File: src/rtl/if_stage_pkg.sv
// Shared fetch-path types: widths, the IF/ID packet, and the half-line select helper.
`ifndef WAYS
`define WAYS 3
`endif

package if_stage_pkg;
   localparam int XLEN   = 32;
   localparam int INST_W = 32;
   localparam int LINE_W = 64;

   typedef struct packed {
      logic [XLEN-1:0]   pc;
      logic [INST_W-1:0] inst;
      logic              valid;
   } if_id_packet_t;

   // A 64-bit line holds two instructions; address bit 2 picks the half.
   function automatic logic [INST_W-1:0] select_inst(input logic upper,
                                                     input logic [LINE_W-1:0] line);
      return upper ? line[LINE_W-1:INST_W] : line[INST_W-1:0];
   endfunction
endpackage

File: src/rtl/if_id_reg.sv
// WAYS-wide IF/ID packet register; flush clears valids and takes priority over hold.
module if_id_reg
   import if_stage_pkg::*;
#(
   parameter int WAYS = `WAYS
) (
   input  logic                     clock,
   input  logic                     reset,
   input  logic                     flush,
   input  logic                     hold,
   input  if_id_packet_t [WAYS-1:0] pkt_in,
   output if_id_packet_t [WAYS-1:0] pkt_out
);

   always_ff @(posedge clock or negedge reset) begin
      if (!reset) begin
         pkt_out <= '0;
      end else if (flush) begin
         for (int i = 0; i < WAYS; i++) begin
            pkt_out[i].valid <= 1'b0;
         end
      end else if (!hold) begin
         pkt_out <= pkt_in;
      end
   end

endmodule

File: src/rtl/if_stage.sv
// Instruction fetch: issues WAYS sequential PCs to the icache and latches the in-order hit prefix.
module if_stage
   import if_stage_pkg::*;
#(
   parameter int              WAYS     = `WAYS,
   parameter logic [XLEN-1:0] RESET_PC = 32'h0000_0000
) (
   input  logic                         clock,
   input  logic                         reset,
   input  logic                         redirect_en,
   input  logic [XLEN-1:0]              redirect_pc,
   input  logic                         id_stall,
   input  logic [WAYS-1:0][LINE_W-1:0]  Icache_data_out,
   input  logic [WAYS-1:0]              Icache_valid_out,
   output logic [WAYS-1:0][XLEN-1:0]    proc2Icache_addr,
   output logic [WAYS-1:0]              proc2Icache_en,
   output logic [WAYS-1:0][XLEN-1:0]    if_id_pc,
   output logic [WAYS-1:0][INST_W-1:0]  if_id_inst,
   output logic [WAYS-1:0]              if_id_valid,
   output logic [XLEN-1:0]              fetch_miss_cycles
);

   logic [XLEN-1:0]          pc_reg;
   logic [XLEN-1:0]          pc_next;
   logic [XLEN-1:0]          advance;
   logic [WAYS-1:0]          hit;
   logic                     fetch_go;
   logic                     unused_low_bits;
   if_id_packet_t [WAYS-1:0] pkt_next;
   if_id_packet_t [WAYS-1:0] pkt_q;

   assign unused_low_bits = &redirect_pc[1:0];

   // No requests during a stall so the icache never refills for a group that cannot advance.
   assign fetch_go = reset & ~redirect_en & ~id_stall;

   generate
      for (genvar gi = 0; gi < WAYS; gi++) begin : g_way
         assign proc2Icache_addr[gi] = pc_reg + XLEN'(4 * gi);
         assign proc2Icache_en[gi]   = fetch_go;
         assign pkt_next[gi] = {proc2Icache_addr[gi],
                                select_inst(proc2Icache_addr[gi][2], Icache_data_out[gi]),
                                hit[gi]};
         assign if_id_pc[gi]    = pkt_q[gi].pc;
         assign if_id_inst[gi]  = pkt_q[gi].inst;
         assign if_id_valid[gi] = pkt_q[gi].valid;
      end
   endgenerate

   // A way counts only if every earlier way also hit: fetch stays strictly in order.
   always_comb begin
      logic run;
      hit     = '0;
      advance = '0;
      run     = 1'b1;
      for (int i = 0; i < WAYS; i++) begin
         run    = run & Icache_valid_out[i];
         hit[i] = run;
         if (run) begin
            advance = advance + XLEN'(4);
         end
      end
   end

   always_comb begin
      pc_next = pc_reg;
      if (redirect_en) begin
         pc_next = {redirect_pc[XLEN-1:2], 2'b00};
      end else if (!id_stall) begin
         pc_next = pc_reg + advance;
      end
   end

   always_ff @(posedge clock or negedge reset) begin
      if (!reset) begin
         pc_reg <= RESET_PC;
      end else begin
         pc_reg <= pc_next;
      end
   end

   always_ff @(posedge clock or negedge reset) begin
      if (!reset) begin
         fetch_miss_cycles <= '0;
      end else if (proc2Icache_en[0] && !Icache_valid_out[0] && (fetch_miss_cycles != '1)) begin
         fetch_miss_cycles <= fetch_miss_cycles + 1'b1;
      end
   end

   if_id_reg #(
      .WAYS(WAYS)
   ) u_if_id_reg (
      .clock  (clock),
      .reset  (reset),
      .flush  (redirect_en),
      .hold   (id_stall),
      .pkt_in (pkt_next),
      .pkt_out(pkt_q)
   );

endmodule

File: config.mk
export PLATFORM = ihp-sg13g2
export DESIGN_NAME = if_stage
export DESIGN_NICKNAME = d
export VERILOG_FILES = /design/src/rtl/if_stage_pkg.sv /design/src/rtl/if_id_reg.sv /design/src/rtl/if_stage.sv
export SDC_FILE = /design/constraint.sdc
export NUM_CORES = 1
export LEC_CHECK = 0
export BUFFER_PORTS_ARGS = -buffer_cell sg13g2_buf_2
export CORE_ASPECT_RATIO = 0.8
export CORE_UTILIZATION = 55
export DETAILED_ROUTE_END_ITERATION = 16
export GPL_TIMING_DRIVEN = 1
export PLACE_DENSITY = 0.91
export SLEW_MARGIN = 15
export SYNTH_ARGS = -nofsm -noshare
export SYNTH_HDL_FRONTEND = slang
export SYNTH_SLANG_ARGS = --single-unit
File: constraint.sdc
create_clock -name clock -period 3.45 [get_ports clock]
set_clock_uncertainty 0.15 [all_clocks]
set_input_delay 0.69 -clock clock [delete_from_list [all_inputs] [get_ports clock]]
set_output_delay 0.69 -clock clock [all_outputs]
set_load 0.005 [all_outputs]
File: ihp-sg13g2_excerpts/config.mk
# Some lines of ihp-sg13g2/config.mk
# The design's config.mk overrides what is set with ?=.
export DONT_USE_CELLS += \
sg13g2_lgcp_1 \
sg13g2_sighold \
sg13g2_slgcp_1 \
sg13g2_dfrbp_2
export CORE_MARGIN ?= 17.5
export PLACE_DENSITY ?= 0.65
export MIN_ROUTING_LAYER    ?= Metal2
export MAX_ROUTING_LAYER    ?= Metal5
File: ihp-sg13g2_excerpts/tech.lef
# Some lines of ihp-sg13g2/lef/sg13g2_tech.lef
LAYER Metal2
  TYPE ROUTING ;
  DIRECTION VERTICAL ;
  PITCH 0.48 ;
  WIDTH 0.20 ;
END Metal2
LAYER Metal3
  TYPE ROUTING ;
  DIRECTION HORIZONTAL ;
  PITCH 0.42 ;
  WIDTH 0.20 ;
END Metal3
LAYER Metal4
  TYPE ROUTING ;
  DIRECTION VERTICAL ;
  PITCH 0.48 ;
  WIDTH 0.20 ;
END Metal4
LAYER Metal5
  TYPE ROUTING ;
  DIRECTION HORIZONTAL ;
  PITCH 0.42 ;
  WIDTH 0.20 ;
END Metal5
# Some lines of ihp-sg13g2/lef/sg13g2_stdcell.lef
SITE CoreSite
  CLASS CORE ;
  SIZE 0.48 BY 3.78 ;
END CoreSite
File: ihp-sg13g2_excerpts/setRC.tcl
# Some lines of ihp-sg13g2/setRC.tcl
# Resistance in kohm and capacitance in pF, per um of wire. Final timing uses extracted values instead.
set_layer_rc -layer Metal2 -resistance 2.53519E-03 -capacitance 1.69121E-04
set_layer_rc -layer Metal3 -resistance 1.54329E-03 -capacitance 1.82832E-04
set_layer_rc -layer Metal4 -resistance 6.31424E-04 -capacitance 1.66454E-04
set_layer_rc -layer Metal5 -resistance 6.84051E-04 -capacitance 8.57431E-05
set_wire_rc -signal -resistance 2.07259E-03 -capacitance 1.73072E-04
set_wire_rc -clock -resistance 2.48603E-03 -capacitance 1.44812E-04
File: ihp-sg13g2_excerpts/cells.lib
/* Excerpt of the cell library that the flow read, with its values unchanged. It holds, for a
   selection of cell families, the type with the most total area after synthesis of run 1. Some
   cells of the worst setup path after layout of run 1 are included. Delay tables are given for some
   arcs of that path, cut to the rows and columns near its slews and loads. Further tables are
   examples, with their first few index points only. Everything else is left out. */
/* ihp-sg13g2/lib/sg13g2_stdcell_typ_1p20V_25C.lib */
library (sg13g2_stdcell_typ_1p20V_25C) {
  delay_model : table_lookup;
  capacitive_load_unit (1,pf);
  leakage_power_unit : "1pW";
  time_unit : "1ns";
  voltage_unit : "1V";
  nom_temperature : 25;
  nom_voltage : 1.2;
  operating_conditions (sg13g2_stdcell_typ_1p20V_25C) {
    process : 1;
    temperature : 25;
    voltage : 1.2;
  }
  power_lut_template (POWER_7x7ds1) {
    variable_1 : input_transition_time;
    variable_2 : total_output_net_capacitance;
  }
  lu_table_template (TIMING_DELAY_7x7ds1) {
    variable_1 : input_net_transition;
    variable_2 : total_output_net_capacitance;
  }
  power_lut_template (passive_POWER_7x1ds1) {
    variable_1 : input_transition_time;
  }
  cell (sg13g2_buf_1) {
    area : 7.2576;
    cell_leakage_power : 110.317;
    pin (X) {
      direction : "output";
      function : "A";
      timing () {
        related_pin : "A";
        timing_sense : positive_unate;
        timing_type : combinational;
        cell_rise (TIMING_DELAY_7x7ds1) {
          index_1 ("0.0966, 0.174, 0.3294, 0.6408");
          index_2 ("0.001, 0.0234, 0.039");
          values ( \
            "0.0829743, 0.149228, 0.192875", \
            "0.103788, 0.170779, 0.214343", \
            "0.132908, 0.202704, 0.246186", \
            "0.172056, 0.249008, 0.292117" \
          );
        }
      }
    }
    pin (A) {
      direction : "input";
      capacitance : 0.00226339;
    }
  }
  cell (sg13g2_buf_2) {
    area : 9.072;
    pin (X) {
      direction : "output";
      function : "A";
      timing () {
        related_pin : "A";
        timing_sense : positive_unate;
        timing_type : combinational;
        cell_rise (TIMING_DELAY_7x7ds1) {
          index_1 ("0.0966, 0.174, 0.3294");
          index_2 ("0.001, 0.0468");
          values ( \
            "0.0935084, 0.164723", \
            "0.117733, 0.190429", \
            "0.152792, 0.229717" \
          );
        }
      }
    }
    pin (A) {
      direction : "input";
      capacitance : 0.00261926;
    }
  }
  cell (sg13g2_dfrbpq_1) {
    area : 48.9888;
    cell_leakage_power : 510.516;
    pin (Q) {
      direction : "output";
      function : "IQ";
      timing () {
        related_pin : "CLK";
        timing_sense : non_unate;
        timing_type : rising_edge;
        cell_rise (TIMING_DELAY_7x7ds1) {
          index_1 ("0.0186, 0.0966, 0.174");
          index_2 ("0.039, 0.0648");
          values ( \
            "0.264872, 0.336742", \
            "0.303134, 0.374646", \
            "0.328671, 0.400172" \
          );
        }
      }
    }
    pin (CLK) {
      direction : "input";
      capacitance : 0.00276968;
      internal_power () {
        rise_power (passive_POWER_7x1ds1) {
          index_1 ("0.0186, 0.0966");
          values ( \
            "0.0110468, 0.0106605" \
          );
        }
      }
    }
    pin (D) {
      direction : "input";
      capacitance : 0.00141962;
    }
    pin (RESET_B) {
      direction : "input";
      capacitance : 0.00508666;
    }
    ff (IQ,IQN) {
      clear : "RESET_B'";
      clocked_on : "CLK";
      next_state : "D";
    }
  }
  cell (sg13g2_mux2_1) {
    area : 18.144;
    cell_leakage_power : 246.339;
    pin (X) {
      direction : "output";
      function : "(!S*A0)+(S*A1)";
      internal_power () {
        related_pin : "S";
        rise_power (POWER_7x7ds1) {
          index_1 ("0.0186, 0.0966, 0.174");
          index_2 ("0.001, 0.0234, 0.039");
          values ( \
            "0.00907677, 0.00945737, 0.00948487", \
            "0.00898543, 0.00934673, 0.00940513", \
            "0.00895423, 0.00924473, 0.00930633" \
          );
        }
      }
    }
    pin (A0) {
      direction : "input";
      capacitance : 0.00278055;
    }
    pin (A1) {
      direction : "input";
      capacitance : 0.00288461;
    }
    pin (S) {
      direction : "input";
      capacitance : 0.00505031;
    }
  }
  cell (sg13g2_nand2_1) {
    area : 7.2576;
    cell_leakage_power : 81.2456;
    pin (Y) {
      direction : "output";
      function : "!(A*B)";
    }
    pin (A) {
      direction : "input";
      capacitance : 0.00288593;
    }
    pin (B) {
      direction : "input";
      capacitance : 0.00297812;
    }
  }
  cell (sg13g2_nand3_1) {
    area : 9.072;
    pin (Y) {
      direction : "output";
      function : "!(A*B*C)";
      timing () {
        related_pin : "A";
        timing_sense : negative_unate;
        timing_type : combinational;
        cell_fall (TIMING_DELAY_7x7ds1) {
          index_1 ("0.0186, 0.0966, 0.174, 0.3294");
          index_2 ("0.001, 0.0234, 0.039");
          values ( \
            "0.0439296, 0.180243, 0.273306", \
            "0.0694206, 0.217081, 0.310674", \
            "0.0856332, 0.252329, 0.347774", \
            "0.108146, 0.311207, 0.416124" \
          );
        }
      }
    }
    pin (A) {
      direction : "input";
      capacitance : 0.00287977;
    }
    pin (B) {
      direction : "input";
      capacitance : 0.00300949;
    }
    pin (C) {
      direction : "input";
      capacitance : 0.00297917;
    }
  }
  cell (sg13g2_nor3_1) {
    area : 9.072;
    pin (Y) {
      direction : "output";
      function : "!(A+B+C)";
      timing () {
        related_pin : "B";
        timing_sense : negative_unate;
        timing_type : combinational;
        cell_rise (TIMING_DELAY_7x7ds1) {
          index_1 ("0.174, 0.3294, 0.6408");
          index_2 ("0.0234, 0.039");
          values ( \
            "0.325133, 0.462346", \
            "0.375226, 0.51581", \
            "0.45986, 0.614888" \
          );
        }
      }
    }
    pin (A) {
      direction : "input";
      capacitance : 0.00301098;
    }
    pin (B) {
      direction : "input";
      capacitance : 0.00302226;
    }
    pin (C) {
      direction : "input";
      capacitance : 0.00289876;
    }
  }
  cell (sg13g2_xnor2_1) {
    area : 14.5152;
    pin (Y) {
      direction : "output";
      function : "!(A^B)";
      timing () {
        related_pin : "B";
        timing_sense : non_unate;
        timing_type : combinational;
        cell_rise (TIMING_DELAY_7x7ds1) {
          index_1 ("0.0186, 0.0966, 0.174");
          index_2 ("0.001, 0.0234");
          values ( \
            "0.04714, 0.18021", \
            "0.0754391, 0.216223", \
            "0.0931871, 0.250497" \
          );
        }
      }
    }
    pin (A) {
      direction : "input";
      capacitance : 0.00562179;
    }
    pin (B) {
      direction : "input";
      capacitance : 0.00508831;
    }
  }
}
# Word level (Yosys, flattened, before mapping)
# Cells that the tools add are included.
# word_totals
register_bits	259
out_inout_bits	326
word_cells	41
# classes
add_sub_neg	6
n_eq_ne	2
muxes	12
bitwise_logic	6
reduce_logical	4
# ops
cell	n
$mux W32	6
$mux W131	1
$add A32 B3 Y32 const B	2
$add A32 B1 Y32 const B	1
$add A32 B32 Y32	1
$add A32 B4 Y32 const B	1
$ne A32 B32 Y1 const B	1
$add A3 B3 Y4 const B	1
$and A1 B1 Y1	4
$mux W4	1
$mux W1	3
$mux W3	1
$logic_and A1 B1 Y1	2
$ne A2 B2 Y1 const B	1
$not A1 Y1	2
$reduce_and A2 Y1	1
$logic_not A1 Y1	1

# Logic depth before layout (Yosys ltp)
# Gate-level depths: netlist of run 1.
# depth
depth_word	8
depth_mapped	9
mapped_depth_nobuf	5

# By module
# From an unflattened synthesis of run 1, not the netlist that was laid out.
# unflattened
hier_cells	1153
area_unflattened_um2	24106.1
# by_module_without_submodules
mod	instances	cells_each	area_per_inst_um2	seq_area_each_um2
if_id_reg	1	419	13618.9	9552.8
if_stage	1	734	10487.2	3037.3

# Least setup slack after synthesis of run 1
# No wires, ideal clock.
# synth_timing
path_type	input -> output
start	in id_stall
end	out proc2Icache_en[0]
arrival_time_ns	1.584
path_slack_ns	1.026
path_stages	7
n_path_buf	5
path_cell_list	buf_2 nor2_1 buf_1 buf_1 buf_1 and2_1 buf_1
# synth_between
elab_chain_len	2
# synth_lines
item	line_no	source
start: declaration	if_stage.sv:12	input logic id_stall,
$not A1 Y1 (no line)	n/a	
$and A1 B1 Y1	if_stage.sv:35	assign fetch_go = reset & ~redirect_en & ~id_stall;
end: declaration	if_stage.sv:16	output logic [WAYS-1:0] proc2Icache_en,
# Every way passes these cells.

# Cells and area after synthesis of run 1, for the excerpt's cell types
# synth_cells_by_type
lib_cell	n	area_um2
dfrbpq_1	250	12247.2
mux2_1	83	1506.0
buf_1	188	1364.4
nand2_1	169	1226.5
xnor2_1	77	1117.7
nand3_1	52	471.7
buf_2	17	154.2
nor3_1	7	63.5
other types (25)	516	5265.4
all cells	1359	23416.6

# Worst setup path after layout of run 1, arc by arc
# Extracted parasitics: loads include the wires, and delays are computed at the effective capacitance, not at the whole load.
# layout_path_start
path_type	register -> output
launch_clk_at_ns	0.2980
# layout_arcs
lib_cell	arc	edge_in_out	wire_delay_in_ns	in_slew_ns	fanout	output_load_pF	cell_delay_ns	t_out_ns
dfrbpq_1	CLK to Q	rise to rise	0.0000	0.0263	8	0.0454	0.2864	0.5844
nand3_1	A to Y	rise to fall	0.0004	0.1888	6	0.0330	0.3170	0.9018
nor3_1	B to Y	fall to rise	0.0005	0.2972	5	0.0371	0.4868	1.3891
buf_1	A to X	rise to rise	0.0010	0.4921	8	0.0382	0.2674	1.6575
buf_1	A to X	rise to rise	0.0009	0.1626	8	0.0353	0.2006	1.8589
nand3_1	A to Y	rise to fall	0.0002	0.1497	1	0.0083	0.1332	1.9923
xnor2_1	B to Y	fall to rise	0.0001	0.1375	2	0.0141	0.1719	2.1642
buf_2	A to X	rise to rise	0.0003	0.1536	1	0.0084	0.1230	2.2875
# layout_capture
arrival_time_ns	2.2876
required_time_ns	2.6100
path_slack_ns	0.3224

==> results of run 1 <==
-- worst paths after layout --
kind                                           from                       end  slack (ns)
min in group asynchronous                     reset  u_if_id_reg.pkt_out[167]        0.69
min reg2reg                u_if_id_reg.pkt_out[149]  u_if_id_reg.pkt_out[149]        0.13
max in group asynchronous                     reset  u_if_id_reg.pkt_out[133]        1.39
max reg2reg                               pc_reg[2]   u_if_id_reg.pkt_out[10]        1.11
min                        u_if_id_reg.pkt_out[149]  u_if_id_reg.pkt_out[149]        0.13
max                                       pc_reg[5]      proc2Icache_addr[53]        0.32
-- cell usage in the layout, fill, tap and decap left out, drive strengths merged, types with 2 or more instances in the layout --
cell type,n
a21oi,106
and2,113
and3,6
and4,6
buf,749
dfrbpq,250
inv,8
mux2,83
nand2,170
nand2b,4
nand3,52
nand4,42
nor2,15
nor2b,8
nor3,7
nor4,12
o21ai,132
or2,3
or4,2
tielo,12
xnor2,77
xor2,35
-- critical path: cells and delay by family, from the launching register on --
family,cells,cell delay [ns]
simple gates,3,0.94
xor+xnor,1,0.17
flops,1,0.29
buf+inv,3,0.59
-- final cells by class --
type / count / area [um2]
fillers: 1786 / 12400
flip-flops and latches: 250 / 12200
multi-input cells: 876 / 9190
repair buffers: 707 / 6120
clock buffers: 42 / 1710
tie cells: 12 / 87.1
inverters: 8 / 43.5
-- stage by stage --
step	hold slack, ns	cells	instance area (um2)
after CTS	0.134	1895	29400
after global placement	0.122	1853	27700
after detailed placement	0.125	1853	27700
after global routing	0.140	1895	29400
final	0.129	1895	29400
after floorplan	0.120	1370	23500
-- cells by family after synthesis --
group | share of synthesized area [%]
mux | 6.43
buf+inv | 8.44
other cells | 0.0310
flops | 52.3
simple gates | 16.5
xor+xnor | 6.94
compound gates | 9.32
-- power breakdown --
| part | internal (uW) | switching (uW) |
|---|---|---|
| sequential | 4440 | 186 |
| clock | 1580 | 861 |
| combinational | 582 | 640 |
| total | 6600 | 1690 |
-- Yosys cell counts (7+ instances only) --
cell | number | area share (%)
buf_4 | 10 | 0.62
o21ai_1 | 132 | 5.1
mux2_1 | 83 | 6.4
buf_2 | 17 | 0.66
and2_1 | 113 | 4.4
xor2_1 | 35 | 2.2
nor4_1 | 9 | 0.42
nand2_1 | 169 | 5.2
nor2_1 | 14 | 0.43
xnor2_1 | 77 | 4.8
nand4_1 | 42 | 2.0
buf_1 | 188 | 5.8
nor2b_1 | 8 | 0.31
nand3_1 | 52 | 2.0
inv_1 | 8 | 0.19
a21oi_1 | 106 | 4.1
dfrbpq_1 | 250 | 52
nor3_1 | 7 | 0.27
-- per-layer routing --
layer	up-vias	wire length, um	global-route usage (%)
Metal2	5859	33100	34.8
Metal1	5734	-	-
Metal3	541	30500	22.9
Metal5	-	54	0
Metal4	4	3850	0.821
==> qor.yml, run 1 <==
synthesis:
  yosys.cell_types.count: 33
  syn-instance-count: 1359
  ys_seq_area_share_pct: 52.3
  ys_seq_elements: 250
  syn_area_um2: 23400
  syn_area_per_cell_um2: 17.2
  ys.flop_type: "dfrbpq_1"
  yosysWarningCount: 1
floorplan:
  rows: 48
  start_util_pct: 56.0
  core_area_um2: 41800
  die_area_um2: 58300
  die_width_um: 266
  ioPinCount: 557
  die_h_um: 220
  taps: 0
critical_path:
  arrival_ns: 2.29
  cp_slowest_cell: "nor3_1"
  cp_cell_sequence: "nand3_1 > nor3_1 > buf_1 > buf_1 > nand3_1 > xnor2_1 > buf_2"
  cpPeakStageDelay_ns: 0.49
  end_kind: "output port"
  critical_path_class: "reg2out"
  cp-start-kind: "flip-flop"
  rr_worst_depth: 10
  cp_data_required_time_ns: 2.61
  critPathMaxFanout: 8
cts:
  path_clk_slew_ns: 0.03
  cts_made_buffers: 41
  cts_setup_buffers: 0
  post_cts_resized: 0
  cts_root_buf: "buf_8"
  cts_sinks: 250
  clk_latency_ns: 0.30
  cts_tree: "built"
  cts_max_level: 3
  clk_path_buf_depth: 3
  cts_hold_buffers: 0
routing:
  drt_iter0_markers: 901
  vias_per_cell: 6.41
  detail-route-antenna-nets: 0
  routed_wl_mm: 67.5
  avgRoutedWirePerCell_um: 35.6
  firstDrtPassIters: 5
  num_vias: 12100
  route.detailed.drc: 0
cells_and_area:
  largest_reg_flops: 188
  fin_util_pct: 70.3
  fin_nets: 2127
  drive_above_1_share_pct: 31.2
  syn_to_final_growth_pct: 25.5
  antenna_cells: 0
timing:
  period_share_pct: 90.7
  fin_ws_ns: 0.322
  final-hold-violation-count: 0
  drv_fanout: 0
  rsz0062_at_grt: "false"
  fmax_mhz: 320
  finalSetupTns_ns: 0
  drv_slew: 0
  slew_headroom_pct: 76.8
  worst_pin_slew_ns: 0.581
  post-route-min-period_ns: 3.13
  setup_viol: 0
pwr:
  leakage_uw: 1.03
  p_total_uw: 8290
  powerDensity_nw_per_um2: 282
  peakVddDrop_v: 0.00521
global_route:
  grt_max_degree: 9
  antenna_found_initial: 0
  grt_pass1_wl_mm: 96.1
  first_global_vias: 11800
  grtUsageTotal_pct: 14.3
  grt_overflow: 0
run:
  maxCapViolations: 0
placement:
  port_buffers: 542
  dpl.hpwl_mm: 54.6
  gp_congestion: 0.599
  dp_slack_ns: 0.764
run_status:
  status: "finished, final reports clean"
min_path:
  min_path_type: "reg2reg"
  min_path_cells: 2
Note: power is estimated with default switching activity, not from simulation.
==> run 2: changes to the inputs <==
--- a/config.mk
+++ b/config.mk
@@ -8,6 +8,7 @@
 export BUFFER_PORTS_ARGS = -buffer_cell sg13g2_buf_2
 export CORE_ASPECT_RATIO = 0.8
 export CORE_UTILIZATION = 55
+export CTS_BUF_LIST = sg13g2_buf_4
 export DETAILED_ROUTE_END_ITERATION = 16
 export GPL_TIMING_DRIVEN = 1
 export PLACE_DENSITY = 0.91
==> run 2 against run 1 <==
- non-clock buffer count is the same
- first-iteration DRC count fell by 8.8%
- combinational power about the same
- clock power shrank 45%
- largest power group unchanged
- maximum frequency down 2.4%
- setup slack got worse by 0.078 ns
==> qor.yml, run 2 (synthesis results as in run 1) <==
run_status:
  status: "finished, final reports clean"  # unchanged
placement:
  port_buffers: 542  # unchanged
  gp_congestion: 0.599  # unchanged
  dpl.hpwl_mm: 54.6  # unchanged
routing:
  route.detailed.drc: 0  # unchanged
  num_vias: 12000  # was 12100
  avgRoutedWirePerCell_um: 34.2  # was 35.6 um
  detail-route-antenna-nets: 0  # unchanged
  vias_per_cell: 6.20  # was 6.41
  drt_iter0_markers: 822  # was 901
  firstDrtPassIters: 4  # was 5
  routed_wl_mm: 66.0  # was 67.5 mm
global_route:
  grt_busiest_layer: "Metal2"  # unchanged
  grt_pass1_wl_mm: 94.1  # was 96.1 mm
  antenna_found_initial: 0  # unchanged
  grt_max_degree: 9  # unchanged
  first_global_vias: 11800  # about the same
  metal4_usage_pct: 0.528  # was 0.821%
  grt_overflow: 0  # unchanged
  use_metal3_pct: 22.5  # was 22.9%
  grtUsageTotal_pct: 13.9  # was 14.3%
  metal2_usage_pct: 33.8  # was 34.8%
critical_path:
  cp-start-kind: "flip-flop"  # unchanged
  cp_top_family: "simple AND/OR/NAND/NOR gates"  # unchanged
  critPathMaxFanout: 8  # unchanged
  cp_cell_sequence: "nand3_1 > nor3_1 > buf_1 > buf_1 > nand3_1 > xnor2_1 > buf_2"  # unchanged
  critical_path_class: "reg2out"  # unchanged
  cp_data_required_time_ns: 2.61  # about the same
  cp_slowest_cell: "nor3_1"  # unchanged
  end_kind: "output port"  # unchanged
  cp_num_buf_inv: 3  # unchanged
  cpPeakStageDelay_ns: 0.48  # was 0.49 ns
  arrival_ns: 2.37  # was 2.29 ns
cts:
  cts_sinks: 250  # unchanged
  cts_hold_buffers: 0  # unchanged
  clk_latency_ns: 0.38  # was 0.30 ns
  cts_made_buffers: 51  # was 41
  path_clk_slew_ns: 0.05  # was 0.03 ns
  cts_max_level: 3  # unchanged
  post_cts_resized: 0  # unchanged
  cts_setup_buffers: 0  # unchanged
  cts_tree: "built"  # unchanged
  cts_root_buf: "buf_4"  # was buf_8
  clk_path_buf_depth: 3  # unchanged
cells_and_area:
  drive_above_1_share_pct: 31.8  # was 31.2%
  final_common_cell: "buf_2"  # unchanged
  layout_common_cells: "buf_2, dfrbpq_1, nand2_1, buf_1, o21ai_1"  # unchanged
  fin_nets: 2137  # was 2127
  num-fill-cells: 1895  # was 1786
  largest_reg_flops: 188  # unchanged
  antenna_cells: 0  # unchanged
  syn_to_final_growth_pct: 22.3  # was 25.5%
timing:
  worst_pin_slew_ns: 0.571  # was 0.581 ns
  setup_viol: 0  # unchanged
  final-hold-violation-count: 0  # unchanged
  slew_headroom_pct: 77.2  # was 76.8%
  drv_fanout: 0  # unchanged
  rsz0062_at_grt: "false"  # unchanged
  hold_slack_ns: 0.134  # was 0.129 ns
  drv_slew: 0  # unchanged
  fmax_mhz: 312  # was 320 MHz
  finalSetupTns_ns: 0  # unchanged
  post-route-min-period_ns: 3.21  # was 3.13 ns
  period_share_pct: 92.9  # was 90.7%
floorplan:
  start_util_pct: 56.0  # unchanged
  die_width_um: 266  # unchanged
  ioPinCount: 557  # unchanged
  core_area_um2: 41800  # unchanged
  die_area_um2: 58300  # unchanged
  taps: 0  # unchanged
  rows: 48  # unchanged
  die_h_um: 220  # unchanged
run:
  maxCapViolations: 0  # unchanged
pwr:
  leakage_uw: 1.03  # about the same
  powerDensity_nw_per_um2: 250  # was 282 nW/um2
  peakVddDrop_v: 0.00485  # was 0.00521 V
min_path:
  min_path_type: "reg2reg"  # unchanged
-- run 2: changes by cell type in the layout (fill, tap and decap cells not counted), sizes merged --
cell / delta
buf: +15
inv: +21
-- run 2: power by group --
group	internal (uW)	switching, uW	total [uW]
clock network	630	709	1340
logic	582	632	1210
registers	4420	181	4600
-- run 2: path summary, 6_finish.rpt --
kind | startpoint | to | slack [ns] | cells past startpoint
max in group asynchronous | reset | u_if_id_reg.pkt_out[133] | 1.49 | 6
max reg2reg | pc_reg[2] | u_if_id_reg.pkt_out[6] | 1.10 | 10
min | u_if_id_reg.pkt_out[149] | u_if_id_reg.pkt_out[149] | 0.13 | 2
min in group asynchronous | reset | u_if_id_reg.pkt_out[167] | 0.58 | 2
min reg2reg | u_if_id_reg.pkt_out[149] | u_if_id_reg.pkt_out[149] | 0.13 | 2
max | pc_reg[5] | proc2Icache_addr[53] | 0.24 | 7
-- run 2: area by class of cell --
type | instances | area, um2 | area share, %
clock buffer | 57 | 827 | 2.89
clock inverter | 21 | 132 | 0.462
inverter | 8 | 43.5 | 0.152
multi-input combinational | 876 | 9190 | 32.1
sequential | 250 | 12200 | 42.8
tie | 12 | 87.1 | 0.304
timing repair buffer | 707 | 6120 | 21.4
-- run 2: per-layer routing --
layer,part of all wire (%),wire [um],vias up
Metal5,0.011,7,-
Metal4,4.7,3100,4
Metal3,46,30100,463
Metal2,50,32900,5728
Metal1,-,-,5772
-- run 2: worst register-to-register path: stages (launching register included) --
cell and delay, ns:
dfrbpq_1 0.19, buf_1 0.17, inv_1 0.23, buf_1 0.26, buf_1 0.20, buf_1 0.16
buf_1 0.17, buf_1 0.19, buf_1 0.21, a21oi_1 0.15, o21ai_1 0.14
-- run 2: per-stage QoR --
stage	total power, uW	cells	util (%)	worst slack, ns	instance area, um2
finish	7160	1931	68.5	0.245	28600
global route	7390	1931	68.5	0.0884	28600
CTS	7150	1931	68.5	0.316	28600
detailed placement	5840	1853	66.2	0.764	27700
global placement	5790	1853	66.2	0.849	27700
floorplan	5150	1370	-	1.03	23500
